===== src/rtl/tdm_pkg.sv =====
// Shared types and helpers for the TDM frame sequencer.
package tdm_pkg;

  typedef enum logic [1:0] {
    IDLE = 2'd0,
    SCAN = 2'd1,
    DONE = 2'd2
  } state_t;

  localparam int NCH   = 4;
  localparam int SEL_W = 2;

  // One-hot slot enable, the same decode a 1:4 demux applies to its select.
  function automatic logic [NCH-1:0] slot_onehot(input logic [SEL_W-1:0] sel);
    slot_onehot = 4'b0001 << sel;
  endfunction

endpackage


===== src/rtl/tdm_sel_counter.sv =====
// Two-bit channel select counter with clear priority and a last-channel flag.
module tdm_sel_counter
  import tdm_pkg::*;
(
  input  logic             clk,
  input  logic             rst_n,
  input  logic             clr,
  input  logic             en,
  output logic [SEL_W-1:0] sel,
  output logic             last
);

  logic [SEL_W-1:0] sel_r;

  // Select register; wraps 3 -> 0 so it is already back at 0 on frame end.
  always_ff @(posedge clk or negedge rst_n) begin
    if (!rst_n) begin
      sel_r <= 2'd0;
    end else if (clr) begin
      sel_r <= 2'd0;
    end else if (en) begin
      sel_r <= sel_r + 2'd1;
    end else begin
      sel_r <= sel_r;
    end
  end

  assign sel  = sel_r;
  assign last = (sel_r == 2'd3);

endmodule


===== src/rtl/tdm_frame_sequencer.sv =====
// Snapshots four channel words and scans them onto a serial bus, one per cycle,
// writing each bus word back into its receive slot to form one TDM frame.
module tdm_frame_sequencer #(
  parameter int DATA_W = 8,
  parameter int NCH    = 4
) (
  input  logic                clk,
  input  logic                rst_n,
  input  logic                start_i,
  input  logic                hold_i,
  input  logic [NCH*DATA_W-1:0] ch_i,
  output logic [1:0]          sel_o,
  output logic [DATA_W-1:0]   bus_o,
  output logic                bus_vld_o,
  output logic [NCH*DATA_W-1:0] rx_o,
  output logic                busy_o,
  output logic                done_o
);

  import tdm_pkg::state_t;
  import tdm_pkg::IDLE;
  import tdm_pkg::SCAN;
  import tdm_pkg::DONE;
  import tdm_pkg::SEL_W;
  import tdm_pkg::slot_onehot;

  if (NCH != tdm_pkg::NCH) begin : g_nch_check
    $error("tdm_frame_sequencer: NCH must be 4 (2-bit select)");
  end

  state_t                  state_r, state_nxt;
  logic [NCH*DATA_W-1:0]   snap_r, snap_nxt;
  logic [NCH*DATA_W-1:0]   rx_r, rx_nxt;
  logic [DATA_W-1:0]       bus_r, bus_nxt;
  logic                    busy_r, done_r;
  logic [SEL_W-1:0]        sel, sel_nxt;
  logic                    last, cnt_clr, cnt_en, load;
  logic [NCH-1:0]          rx_we;

  tdm_sel_counter u_sel_counter (
    .clk   (clk),
    .rst_n (rst_n),
    .clr   (cnt_clr),
    .en    (cnt_en),
    .sel   (sel),
    .last  (last)
  );

  // Next-state, demux write decode and next output values.
  always_comb begin
    state_nxt = state_r;
    load      = 1'b0;
    cnt_en    = 1'b0;
    rx_we     = '0;
    case (state_r)
      IDLE: begin
        if (start_i) begin
          load      = 1'b1;
          state_nxt = SCAN;
        end else begin
          state_nxt = IDLE;
        end
      end
      SCAN: begin
        if (!hold_i) begin
          cnt_en = 1'b1;
          rx_we  = slot_onehot(sel);
          if (last) begin
            state_nxt = DONE;
          end else begin
            state_nxt = SCAN;
          end
        end else begin
          state_nxt = SCAN;
        end
      end
      DONE: begin
        if (start_i) begin
          load      = 1'b1;
          state_nxt = SCAN;
        end else begin
          state_nxt = IDLE;
        end
      end
      default: begin
        state_nxt = IDLE;
      end
    endcase

    cnt_clr = (state_r != SCAN);
    if (cnt_en) begin
      sel_nxt = sel + 2'd1;
    end else if (cnt_clr) begin
      sel_nxt = 2'd0;
    end else begin
      sel_nxt = sel;
    end

    snap_nxt = load ? ch_i : snap_r;

    rx_nxt = rx_r;
    for (int k = 0; k < NCH; k++) begin
      if (rx_we[k]) begin
        rx_nxt[k*DATA_W +: DATA_W] = snap_r[k*DATA_W +: DATA_W];
      end else begin
        rx_nxt[k*DATA_W +: DATA_W] = rx_r[k*DATA_W +: DATA_W];
      end
    end

    // Bus is registered, so it looks ahead at the snapshot it will present next.
    if (state_nxt == SCAN) begin
      bus_nxt = snap_nxt[int'(sel_nxt)*DATA_W +: DATA_W];
    end else begin
      bus_nxt = '0;
    end
  end

  // State, snapshot, receive slots and registered outputs.
  always_ff @(posedge clk or negedge rst_n) begin
    if (!rst_n) begin
      state_r <= IDLE;
      snap_r  <= '0;
      rx_r    <= '0;
      bus_r   <= '0;
      busy_r  <= 1'b0;
      done_r  <= 1'b0;
    end else begin
      state_r <= state_nxt;
      snap_r  <= snap_nxt;
      rx_r    <= rx_nxt;
      bus_r   <= bus_nxt;
      busy_r  <= (state_nxt == SCAN);
      done_r  <= (state_nxt == DONE);
    end
  end

  assign sel_o  = sel;
  assign bus_o  = bus_r;
  assign rx_o   = rx_r;
  assign busy_o = busy_r;
  assign done_o = done_r;
  // Valid flags the current word as consumed this cycle, so it tracks hold_i directly.
  assign bus_vld_o = busy_r & ~hold_i;

endmodule


===== config.mk =====
export PLATFORM = asap7
export DESIGN_NAME = tdm_frame_sequencer
export DESIGN_NICKNAME = d
export VERILOG_FILES = /design/src/rtl/tdm_pkg.sv /design/src/rtl/tdm_sel_counter.sv /design/src/rtl/tdm_frame_sequencer.sv
export SDC_FILE = /design/constraint.sdc
export NUM_CORES = 1
export LEC_CHECK = 0
export BUFFER_PORTS_ARGS = -buffer_cell BUFx2_ASAP7_75t_R
export CAP_MARGIN = 20
export CORE_MARGIN = 1.2
export CORE_UTILIZATION = 61
export CORNER = TC
export CTS_CLUSTER_DIAMETER = 50
export DETAILED_ROUTE_END_ITERATION = 16
export HOLD_SLACK_MARGIN = 15.0
export PLACE_DENSITY = 0.87
export SYNTH_ARGS = -nofsm -noshare
export SYNTH_HDL_FRONTEND = slang
export SYNTH_SLANG_ARGS = --single-unit

===== constraint.sdc =====
# times in ps, capacitances in fF
create_clock -name clk -period 710 [get_ports clk]
set_input_delay 71 -clock clk [delete_from_list [all_inputs] [get_ports clk]]
set_output_delay 71 -clock clk [all_outputs]
set_load 0.5 [all_outputs]

Word-level counts from Yosys, hierarchy flattened
Cells that the tools add are included.
{ "totals": {"in_bits": 36, "output_inout_bits": 45, "ff_bits": 78} }
{ "op_classes": {"n_mux": 16, "eq_ne": 6, "reduce_logical": 3, "bitwise": 2, "shifts": 2, "add_sub_neg": 1} }
{ "ops": {"columns": ["op", "n"], "rows": [
  ["$mux 32", 1],
  ["$shiftx 32x6->8", 1],
  ["$mux 2", 6],
  ["$mux 4", 2],
  ["$mux 8", 1],
  ["$eq 2x2->1 const B", 3],
  ["$mux 1", 5],
  ["$eq 2x1->1 const B", 2],
  ["$pmux 2 s2", 1],
  ["$shl 1x2->4 const A", 1],
  ["$add 2x1->2 const B", 1],
  ["$logic_not 2->1", 1],
  ["$ne 2x1->1 const B", 1],
  ["$reduce_bool 2->1", 1],
  ["$reduce_or 2->1", 1],
  ["$and 1x1->1", 1],
  ["$not 1->1", 1]
]} }

Depth between registers and ports, before layout
Gate-level depths: netlist of the first run.
{ "depth": {"word_depth": 6, "depth_mapped": 7, "mapped_depth_nobuf": 5} }

By module
From an unflattened synthesis of the first run, not the netlist that was laid out.
{ "hier_totals": {"hier_cells": 340, "hier_area_um2": 52.896} }
{ "by_module_without_submodules": {"columns": ["mod", "area_per_inst_um2", "cells_per_inst", "seq_area_each_um2", "n_inst"], "rows": [
  ["tdm_frame_sequencer", 51.307, 328, 28.052, 1],
  ["tdm_sel_counter", 1.589, 12, 0.758, 1]
]} }

Least setup slack after synthesis of the first run
OpenSTA, ideal clock, no wires.
{ "synth_timing": {"path_type": "input to register", "from": "input hold_i", "to": "register bus_r[6], in the netlist bus_o[6]", "required_time_ps": 690.3, "cell_stages": 6, "path_slack_ps": 451.3, "path_buffers": 2, "t_arrival_ps": 238.9, "path_cell_list": "BUFx6f > XOR2x2 > BUFx3 > AND4x1 > AO31x2 > OA211x2"} }
{ "synth_via": {"elab_chain_len": 5, "elab_cells_between_ends": 8} }
{ "synth_rtl": {"columns": ["element", "line", "text"], "rows": [
  ["start, declared", "tdm_frame_sequencer.sv:10", "input logic hold_i,"],
  ["$mux 1", "tdm_frame_sequencer.sv:65", "if (!hold_i) begin"],
  ["$mux 1", "tdm_frame_sequencer.sv:55", "case (state_r)"],
  ["$mux 2", "tdm_frame_sequencer.sv:91", "if (cnt_en) begin"],
  ["$shiftx 32x6->8", "tdm_frame_sequencer.sv:112", "bus_nxt = snap_nxt[int'(sel_nxt)*DATA_W +: DATA_W];"],
  ["$mux 8 (*)", "tdm_frame_sequencer.sv:111", "if (state_nxt == SCAN) begin"],
  ["via bus_nxt[6]", "tdm_frame_sequencer.sv:34", "logic [DATA_W-1:0] bus_r, bus_nxt;"],
  ["end signal, assigned", "tdm_frame_sequencer.sv:131", "bus_r <= bus_nxt;"],
  ["end, declared", "tdm_frame_sequencer.sv:34", null]
]} }
The timed path passes the listed nets; every way through them passes the cells marked *.
A chain may end at the register's enable or synchronous reset.

Worst setup path in the final report of the first run
{ "layout_timing": {"from": "register state_r[0]", "to": "register bus_r[1], in the netlist bus_o[1]"} }
{ "layout_via": {"elab_chain_len": 6, "elab_cells_between_ends": 14} }
{ "layout_rtl": {"columns": ["element", "line", "text"], "rows": [
  ["start, declared", "tdm_frame_sequencer.sv:31", "state_t state_r, state_nxt;"],
  ["start signal, assigned", "tdm_frame_sequencer.sv:128", "state_r <= state_nxt;"],
  ["$eq 2x2->1 / $logic_not 2->1 (equally long branches)", "tdm_frame_sequencer.sv:55", null],
  ["$reduce_or 2->1 (no source line)", null, null],
  ["$mux 1", null, null],
  ["$mux 32", "tdm_frame_sequencer.sv:99", "snap_nxt = load ? ch_i : snap_r;"],
  ["$shiftx 32x6->8", "tdm_frame_sequencer.sv:112", null],
  ["$mux 8 (*)", "tdm_frame_sequencer.sv:111", null],
  ["via bus_nxt[1]", "tdm_frame_sequencer.sv:34", null]
]} }
Marked as above.

==> results of run 1 <==
## power groups by stage
| stage | clock network [uW] | logic, uW | registers [uW] |
|---|---|---|---|
| global placement | 0 | 273 | 271 |
| detailed placement | 0 | 278 | 271 |
| floorplan | 0 | 237 | 257 |
| global route | 67.8 | 295 | 270 |
| CTS | 63.9 | 280 | 266 |
| finish | 63.3 | 280 | 266 |
## logic make-up after synthesis
kind of cell    synth area share
compound gates            0.2041
xor+xnor                0.006080
other cells            0.0007930
flops                     0.5223
buf+inv                  0.08221
simple gates              0.1845
## cells in the final DEF (no fill, tap or decap), types with 2 or more instances in the layout
master       count
AOI211x1         2
INVx4            2
OA21x2          57
OAI21x1          8
OR2x2            7
OA211x2          7
INVx1           53
AND3x1           2
AND4x1          17
OR3x1            2
NAND2x1         64
INVx3            2
OA31x2           7
AO21x1           2
AND5x2           3
BUFx2          100
AND2x2           7
DFFASRHQNx1     76
AO31x2           7
INVx2            3
TIEHIx1         76
## how the worst max path moves through the flow
stage | from | to | slack (ps)
after global routing | state_r[0] | bus_o[1] | 292
after floorplan | hold_i | bus_o[6] | 451
after CTS | state_r[0] | bus_o[1] | 309
after global placement | state_r[0] | bus_o[7] | 327
final | state_r[0] | bus_o[1] | 299
after detailed placement | state_r[0] | bus_o[7] | 318
## worst reg2reg max path, stage delays in order, from the launching register on
cell         delay (ps)
DFFASRHQNx1         116
NAND2x2             147
OR2x2                81
AO31x2               23
OA211x2              25
## final cells by class
class,instances,area share
Timing Repair Buffer,92,0.1015
Clock inverter,4,0.004842
Clock buffer,10,0.01254
Sequential cell,76,0.4349
Inverter,56,0.03763
Tap cell,68,0.02993
Multi-Input combinational cell,197,0.3286
Tie cell,76,0.05018
## repair_timing
action                    CTS  global route
hold endpoints to repair    0            11
setup buffers               0             0
hold buffers                0            11
## metal layers
| layer | track usage | vias to the layer above | wire length (um) |
|---|---|---|---|
| M1 | - | 1374 | - |
| M2 | 0.2141 | 1965 | 372 |
| M3 | 0.1787 | 224 | 499 |
| M4 | 0.03626 | 56 | 118 |
| M5 | 0.03774 | 0 | 56 |
| M6 | 0 | 0 | 0 |
| M7 | 0 | - | 0 |
## registers in the layout (all words and copies together) (netlist names)
name and flops:
rx_o 32, snap_r 32, bus_o 8, u_sel_counter.sel 2
done_o 1, state_r 1
## stage by stage
stage               std cells  hold WS, ps  total power (uW)  setup WS [ps]  instance area (sq um)
floorplan                 428        49.84             494.0          451.3                  58.44
global route              579        15.12             632.6          291.8                  66.25
detailed placement        554        72.17             549.6          317.5                  64.30
global placement          554        71.80             544.0          326.6                  64.30
finish                    579        21.84             609.6          298.8                  66.25
CTS                       568        17.35             610.1          308.9                  65.45
==> out/metrics.cfg, run 1 <==
[min_path]
min_path_cells=2
hold_path_class=in2reg
hold_path_end=snap_r[24]
hp-start=ch_i[24]

[critical_path]
critPathTopFamily=simple AND/OR/NAND/NOR gates
cp.required_ps=757
end_kind=flip-flop
cp_slowest_stage_delay_ps=146
crit_buf_inv=0
r2r-start=state_r[0]
crit_chain=NAND2x2 -> OR2x2 -> AO31x2 -> OA211x2
crit_slowest_cell=NAND2x2
cp_max_fo=64
r2r_end=bus_o[1]
critPathKind=reg2reg
reg2reg_depth=4
r2r_setup_slack_ps=299
crit_arrival_ps=458
worstSetupStartpointType=flip-flop
worst-path-stages=4

[final_layout]
fill_cells=444
drive_above_1_share=0.4031
nets=544
final_util=0.7637
n_antenna_cell=0
area_growth_pct=20.12
register_area_sq_um=28.81
multi_input_area_sq_um=21.77

[floorplanning]
initial_utilization=0.6358
die_h_um=11.91
io_pins=81
die_w_um=11.91
core_area_sq_um=86.75
die_area_sq_um=141.8
rows=34

[global_route]
grt_remaining_overflow=0
grt_pass1_wl_um=1690
grt_max_degree=77
first_global_vias=3395
grt_usage=0.09442

[sta]
finalCritPeriodShare=0.5792
clock_skew_ps=5.941
min_period_ps=411.2
final-setup-viol-count=0
rsz0062_at_grt=false
setup_tns_ps=0
tightestPinTransition_ps=288.8
fmax_ghz=2.432
relSlewSlack=0.09762
finalMaxSlewViolations=0
hold_violations=0

[pwr]
p_leak_uw=0.04158
p_sw_frac=0.3587
p_int_uw=390.9
max-vdd-ir-drop_uv=2757
power_frac_comb=0.459
clkPwrFrac=0.104
pwr_density_cell_nw_per_um2=9202
switching_power_uw=218.6
seq_power_share=0.437

[synth]
yosysMostFrequentCell=DFFASRHQNx1
ys_ff_latch=76
synth_top_area_frac=0.5223
synth.avg_cell_area_sq_um=0.1562
synth_area_leaders=DFFASRHQNx1 52%, OA21x2 11%, NAND2x1 10%, INVx1 4.2%, AND4x1 3.1%
synth_cell_types=26
yosys_warnings=1
netlist_area_sq_um=55.16
synth_top_area_cell=DFFASRHQNx1
async_reset_ff_frac=1.000
synthCells=353
synth_flop_cell=DFFASRHQNx1
synth_common_cells=76 x DFFASRHQNx1, 64 x NAND2x1, 57 x OA21x2
ys_seq_area_frac=0.5223

[clock_tree]
clk_pin_slew_worst_paths_ps=37
clk_latency_ps=66
cts_buffers=9
root_buffer=BUFx2
clockBufferDepth=2
cts_sinks=76
cts_resized=0
cts_tree=done
cts_max_level=3

[drt]
wire_per_inst_um=1.808
vias_per_cell=6.250
drtPass1Iterations=4
vias=3619
wirelength_um=1047
drtIter0Drc=130
ant_nets=0
drc_errors=0

[run_status]
status=finished, final reports clean

[placed_design]
portBuffers=80
dpl.hpwl_um=772.3
place_congestion=0.5832

[run]
cap_violations=0

Note: power is estimated with default switching activity, not from simulation.
==> run 2: changes to the inputs <==
--- a/config.mk
+++ b/config.mk
@@ -8,12 +8,12 @@
 export BUFFER_PORTS_ARGS = -buffer_cell BUFx2_ASAP7_75t_R
 export CAP_MARGIN = 20
 export CORE_MARGIN = 1.2
-export CORE_UTILIZATION = 61
+export CORE_UTILIZATION = 51
 export CORNER = TC
 export CTS_CLUSTER_DIAMETER = 50
 export DETAILED_ROUTE_END_ITERATION = 16
 export HOLD_SLACK_MARGIN = 15.0
-export PLACE_DENSITY = 0.87
+export PLACE_DENSITY = 0.78
 export SYNTH_ARGS = -nofsm -noshare
 export SYNTH_HDL_FRONTEND = slang
 export SYNTH_SLANG_ARGS = --single-unit
==> constraint.sdc (replaced) <==
# times in ps, capacitances in fF
create_clock -name clk -period 350 [get_ports clk]
set_input_delay 35 -clock clk [delete_from_list [all_inputs] [get_ports clk]]
set_output_delay 35 -clock clk [all_outputs]
set_load 0.5 [all_outputs]
==> run 2 against run 1 <==
Effect of this change: cell count up 12%; register-to-register slack worse by 260 ps; combinational power up 110%; global-route usage down 0.88 points; hold slack worse by 1.4 ps; critical path type unchanged; critical endpoint unchanged.
==> out/metrics.cfg, run 2 (synthesis gave the netlist of run 1 again) <==
[clock_tree]
cts_max_level=3  ; unchanged
cts_sinks=76  ; unchanged
clk_pin_slew_worst_paths_ps=35  ; was 37 ps
postCtsHoldBufs=62  ; was 0
clockBufferDepth=2  ; unchanged
cts_tree=done  ; unchanged
cts_setup_buffers=0  ; unchanged
cts_buffers=9  ; unchanged
cts_resized=0  ; unchanged
clk_latency_ps=65  ; was 66 ps
root_buffer=BUFx2  ; unchanged

[critical_path]
cp_max_fo=10  ; was 64
crit_slowest_cell=DFFASRHQNx1  ; was NAND2x2
crit_chain=XNOR2x1 -> OR3x1 -> AO31x2 -> OA211x2  ; was NAND2x2 -> OR2x2 -> AO31x2 -> OA211x2
crit_buf_inv=0  ; unchanged
worstSetupStartpointType=flip-flop  ; unchanged
worst-path-stages=4  ; unchanged
r2r_end=bus_o[1]  ; unchanged
cp_slowest_stage_delay_ps=99  ; was 146 ps
crit_arrival_ps=357  ; was 458 ps
r2r-start=u_sel_counter.sel[0]  ; was state_r[0]
critPathTopFamily=flip-flops  ; was simple AND/OR/NAND/NOR gates
cp.required_ps=397  ; was 757 ps
end_kind=flip-flop  ; unchanged
critPathKind=reg2reg  ; unchanged
reg2reg_depth=4  ; unchanged
r2r_setup_slack_ps=40  ; was 299 ps

[drt]
dr_wl_m3_um=573  ; was 499 um
wirelength_um=1121  ; was 1047 um
wl_m2_um=396  ; was 372 um
drc_errors=0  ; unchanged
wl_m4_um=98  ; was 118 um
drtPass1Iterations=2  ; was 4
vias_per_cell=6.121  ; was 6.250
vias=3954  ; was 3619
drtIter0Drc=79  ; was 130
ant_nets=0  ; unchanged
wire_per_inst_um=1.735  ; was 1.808 um

[placed_design]
place_congestion=0.5790  ; was 0.5832
portBuffers=80  ; unchanged
dpl.hpwl_um=794.1  ; was 772.3 um
dp_cells=565  ; was 554

[sta]
hold_violations=0  ; unchanged
clock_skew_ps=5.766  ; was 5.941 ps
finalCritPeriodShare=0.8855  ; was 0.5792
tightestPinTransition_ps=149.6  ; was 288.8 ps
rsz0062_at_grt=false  ; unchanged
min_period_ps=309.9  ; was 411.2 ps
final-setup-viol-count=0  ; unchanged
setup_tns_ps=0  ; unchanged
fmax_ghz=3.227  ; was 2.432 GHz
finalMaxSlewViolations=0  ; unchanged
relSlewSlack=0.5326  ; was 0.09762

[floorplanning]
rows=37  ; was 34
core_area_sq_um=103.0  ; was 86.75 sq um
die_area_sq_um=163.8  ; was 141.8 sq um
io_pins=81  ; unchanged
initial_utilization=0.5353  ; was 0.6358
die_h_um=12.80  ; was 11.91 um
die_w_um=12.80  ; was 11.91 um

[pwr]
p_leak_uw=0.04709  ; was 0.04158 uW
max-vdd-ir-drop_uv=7263  ; was 2757 uV
pwr_density_cell_nw_per_um2=18010  ; was 9202 nW/um^2

[final_layout]
nets=604  ; was 544
drive_above_1_share=0.4668  ; was 0.4031
area_growth_pct=29.58  ; was 20.12%
final_util=0.6936  ; was 0.7637
layout_commonest_cell=BUFx2  ; unchanged
layout_common_cells=156 x BUFx2, 76 x DFFASRHQNx1, 76 x TIEHIx1  ; was 100 x BUFx2, 76 x DFFASRHQNx1, 76 x TIEHIx1
layout.cells.non_filler=646  ; was 579
n_antenna_cell=0  ; unchanged

[min_path]
hold_path_class=in2reg  ; unchanged
hp-start=ch_i[22]  ; was ch_i[24]
min_path_cells=4  ; was 2
hold_path_end=snap_r[22]  ; was snap_r[24]

[run_status]
status=finished, final reports clean  ; unchanged

[run]
cap_violations=0  ; unchanged

[global_route]
grt_usage=0.08565  ; was 0.09442
grt_max_degree=41  ; was 77
grt_remaining_overflow=0  ; unchanged
grt_pass1_wl_um=1810  ; was 1690 um
first_global_vias=3768  ; was 3395

==> run 2: area by class of cell <==
type                       count  area [sq um]
inverter                      56         2.493
multi-input combinational    197         21.77
tap                           74         2.158
fill                         522         31.57
sequential                    76         28.81
clock buffer                  15         1.633
timing repair buffer         152         11.28
tie                           76         3.324
==> run 2: report_power, final <==
group          leakage [uW]  internal [uW]  switching (uW)  total [uW]
Clock               0.00194           78.4            82.5         161
Combinational        0.0309            323             269         592
Sequential           0.0143            443            92.3         535
==> run 2: worst max-delay path by stage <==
stage,start,to
after floorplan,state_r[0],rx_o[24]
after global placement,u_sel_counter.sel[0],bus_o[0]
after detailed placement,u_sel_counter.sel[0],bus_o[0]
after CTS,u_sel_counter.sel[0],bus_o[1]
after global routing,u_sel_counter.sel[0],bus_o[4]
final,u_sel_counter.sel[0],bus_o[1]
==> run 2: per-layer routing <==
metal  track usage  vias up  share of wire
M3          0.1750      227           0.51
M2          0.1819     2176           0.35
M7               0        -              0
M6               0        0              0
M5         0.03485        0          0.047
M4         0.02805       55          0.087
M1               -     1496              -
==> run 2: worst register-to-register path, stage by stage (launching register included) <==
cell and delay, ps:
DFFASRHQNx1 99, XNOR2x1 60, OR3x1 71, AO31x2 38, OA211x2 25
==> run 2: stage by stage <==
stage | setup slack [ps] | power [uW] | hold WS (ps) | cell area [sq um]
final | 40.09 | 1287 | 20.40 | 71.47
after detailed placement | 47.94 | 1123 | 62.34 | 65.03
after global placement | 51.52 | 1114 | 62.16 | 65.03
after global routing | 32.72 | 1336 | 15.19 | 71.47
after CTS | 42.72 | 1290 | 17.85 | 71.18
after floorplan | 94.37 | 1002 | 13.84 | 58.44
==> run 3: changes to the inputs <==
--- a/config.mk
+++ b/config.mk
@@ -14,6 +14,7 @@
 export DETAILED_ROUTE_END_ITERATION = 16
 export HOLD_SLACK_MARGIN = 15.0
 export PLACE_DENSITY = 0.78
+export SETUP_SLACK_MARGIN = 50.0
 export SYNTH_ARGS = -nofsm -noshare
 export SYNTH_HDL_FRONTEND = slang
 export SYNTH_SLANG_ARGS = --single-unit
==> run 3 against run 2 <==
Effect of this change: combinational power barely moved; clock skew unchanged; via count unchanged; critical path depth did not move; highest routed layer unchanged; utilization hardly changed; largest power group unchanged.
==> out/metrics.cfg, run 3 (synthesis gave the netlist of run 1 again) <==
[floorplanning]
die_w_um=12.80  ; unchanged
core_area_sq_um=103.0  ; unchanged
die_h_um=12.80  ; unchanged
io_pins=81  ; unchanged
initial_utilization=0.5353  ; unchanged
die_area_sq_um=163.8  ; unchanged
rows=37  ; unchanged

[sta]
rsz0062_at_grt=false  ; unchanged
relSlewSlack=0.5326  ; unchanged
final-setup-viol-count=0  ; unchanged
tightestPinTransition_ps=149.6  ; unchanged
clock_skew_ps=5.766  ; unchanged
setup_slack_ps=58.03  ; was 40.09 ps
min_period_ps=292.0  ; was 309.9 ps
fmax_ghz=3.425  ; was 3.227 GHz
hold_violations=0  ; unchanged
holdWs_ps=20.40  ; unchanged
finalCritPeriodShare=0.8342  ; was 0.8855
finalMaxSlewViolations=0  ; unchanged
setup_tns_ps=0  ; unchanged

[min_path]
hold_path_end=snap_r[22]  ; unchanged
hp-start=ch_i[22]  ; unchanged
hold_path_class=in2reg  ; unchanged
min_path_cells=4  ; unchanged

[clock_tree]
clk_pin_slew_worst_paths_ps=35  ; about the same
cts_buffers=9  ; unchanged
cts_tree=done  ; unchanged
root_buffer=BUFx2  ; unchanged
clk_latency_ps=65  ; about the same
clockBufferDepth=2  ; unchanged
cts_sinks=76  ; unchanged
cts_max_level=3  ; unchanged

[pwr]
p_sw_frac=0.3446  ; was 0.3447
clkPwrFrac=0.125  ; about the same
switching_power_uw=443.8  ; about the same
max-vdd-ir-drop_uv=7280  ; was 7263 uV
p_leak_uw=0.04712  ; was 0.04709 uW
p_int_uw=844.1  ; was 843.6 uW
power_frac_comb=0.460  ; was 0.459
pwr_density_cell_nw_per_um2=18020  ; was 18010 nW/um^2
seq_power_share=0.415  ; was 0.416

[critical_path]
end_kind=flip-flop  ; unchanged
cp_max_fo=10  ; unchanged
r2r_setup_slack_ps=58  ; was 40 ps
crit_arrival_ps=336  ; was 357 ps
reg2reg_depth=4  ; unchanged
critPathKind=reg2reg  ; unchanged
r2r_end=bus_o[0]  ; was bus_o[1]
worstSetupStartpointType=flip-flop  ; unchanged
r2r-start=u_sel_counter.sel[0]  ; unchanged
cp.required_ps=394  ; was 397 ps

[drt]
vias=3954  ; unchanged
wirelength_um=1121  ; unchanged
vias_per_cell=6.121  ; unchanged
drtPass1Iterations=2  ; unchanged
drc_errors=0  ; unchanged
drtIter0Drc=79  ; unchanged
ant_nets=0  ; unchanged
wire_per_inst_um=1.735  ; unchanged

[global_route]
first_global_vias=3768  ; unchanged
grt_max_degree=41  ; unchanged
grt_pass1_wl_um=1810  ; unchanged
grt_usage=0.08565  ; unchanged
grt_remaining_overflow=0  ; unchanged

[final_layout]
drive_above_1_share=0.4685  ; was 0.4668
area_growth_pct=29.61  ; was 29.58%
fill_cells=522  ; unchanged
n_antenna_cell=0  ; unchanged
layout_common_cells=156 x BUFx2, 76 x DFFASRHQNx1, 76 x TIEHIx1  ; unchanged
layout_commonest_cell=BUFx2  ; unchanged
nets=604  ; unchanged

[run]
cap_violations=0  ; unchanged

[placed_design]
place_congestion=0.5790  ; unchanged
dp_slack_ps=47.94  ; unchanged
portBuffers=80  ; unchanged
dpl.hpwl_um=794.1  ; unchanged

[run_status]
status=finished, final reports clean  ; unchanged

==> run 3: changes by cell type in the layout (fill, tap and decap cells not counted) <==
| cell | change |
|---|---|
| OR3x2 | +1 |
| OR3x1 | -1 |
==> run 3: worst max path at each step <==
stage                          from        to  cells past startpoint
2_1_floorplan            state_r[0]  rx_o[24]                      6
3_3_place_gp   u_sel_counter.sel[0]  bus_o[0]                      4
3_5_place_dp   u_sel_counter.sel[0]  bus_o[0]                      4
4_1_cts                  state_r[0]    busy_o                      3
5_1_grt                  state_r[0]    busy_o                      3
6_report       u_sel_counter.sel[0]  bus_o[0]                      4
==> run 3: power groups by stage <==
stage,Clock (uW),Combinational (uW),Sequential (uW)
floorplan,0,481,521
global placement,0,572,542
detailed placement,0,579,543
CTS,162,594,535
global route,169,626,542
finish,161,592,535
==> run 3: cell type report <==
class | count | area (sq um) | share of cell area
sequential | 76 | 28.81 | 0.4030
timing repair buffer | 152 | 11.28 | 0.1579
inverter | 56 | 2.493 | 0.03488
multi-input combinational | 197 | 21.78 | 0.3047
clock buffer | 15 | 1.633 | 0.02284
tap | 74 | 2.158 | 0.03019
tie | 76 | 3.324 | 0.04650
==> run 3: timing repair <==
action                                 4_1_cts  5_1_grt
resized for setup                            1        0
endpoints found under the hold margin       68        4
hold buffers                                62        4
setup buffers                                0        0
setup endpoints to repair                    8        0
==> run 3: per-stage QoR <==
step / total power, uW / cells / instance area [sq um] / utilization
after floorplan: 1002 / 428 / 58.44 / -
after global placement: 1114 / 565 / 65.03 / 0.6311
after detailed placement: 1123 / 565 / 65.03 / 0.6311
after CTS: 1291 / 642 / 71.19 / 0.6910
after global routing: 1337 / 646 / 71.49 / 0.6938
final: 1288 / 646 / 71.49 / 0.6938
==> run 3: metal layers <==
metal | vias to the layer above | GRT usage | wire [um]
M2 | 2176 | 0.1819 | 396
M4 | 55 | 0.02805 | 98
M7 | - | 0 | 0
M1 | 1496 | - | -
M5 | 0 | 0.03485 | 53
M3 | 227 | 0.1750 | 573
M6 | 0 | 0 | 0
==> run 3: worst max-delay path, stage by stage, from the launching register on <==
cell and delay, ps:
DFFASRHQNx1 99, XNOR2x1 59, OR3x2 67, AO21x1 31, AOI211x1 14
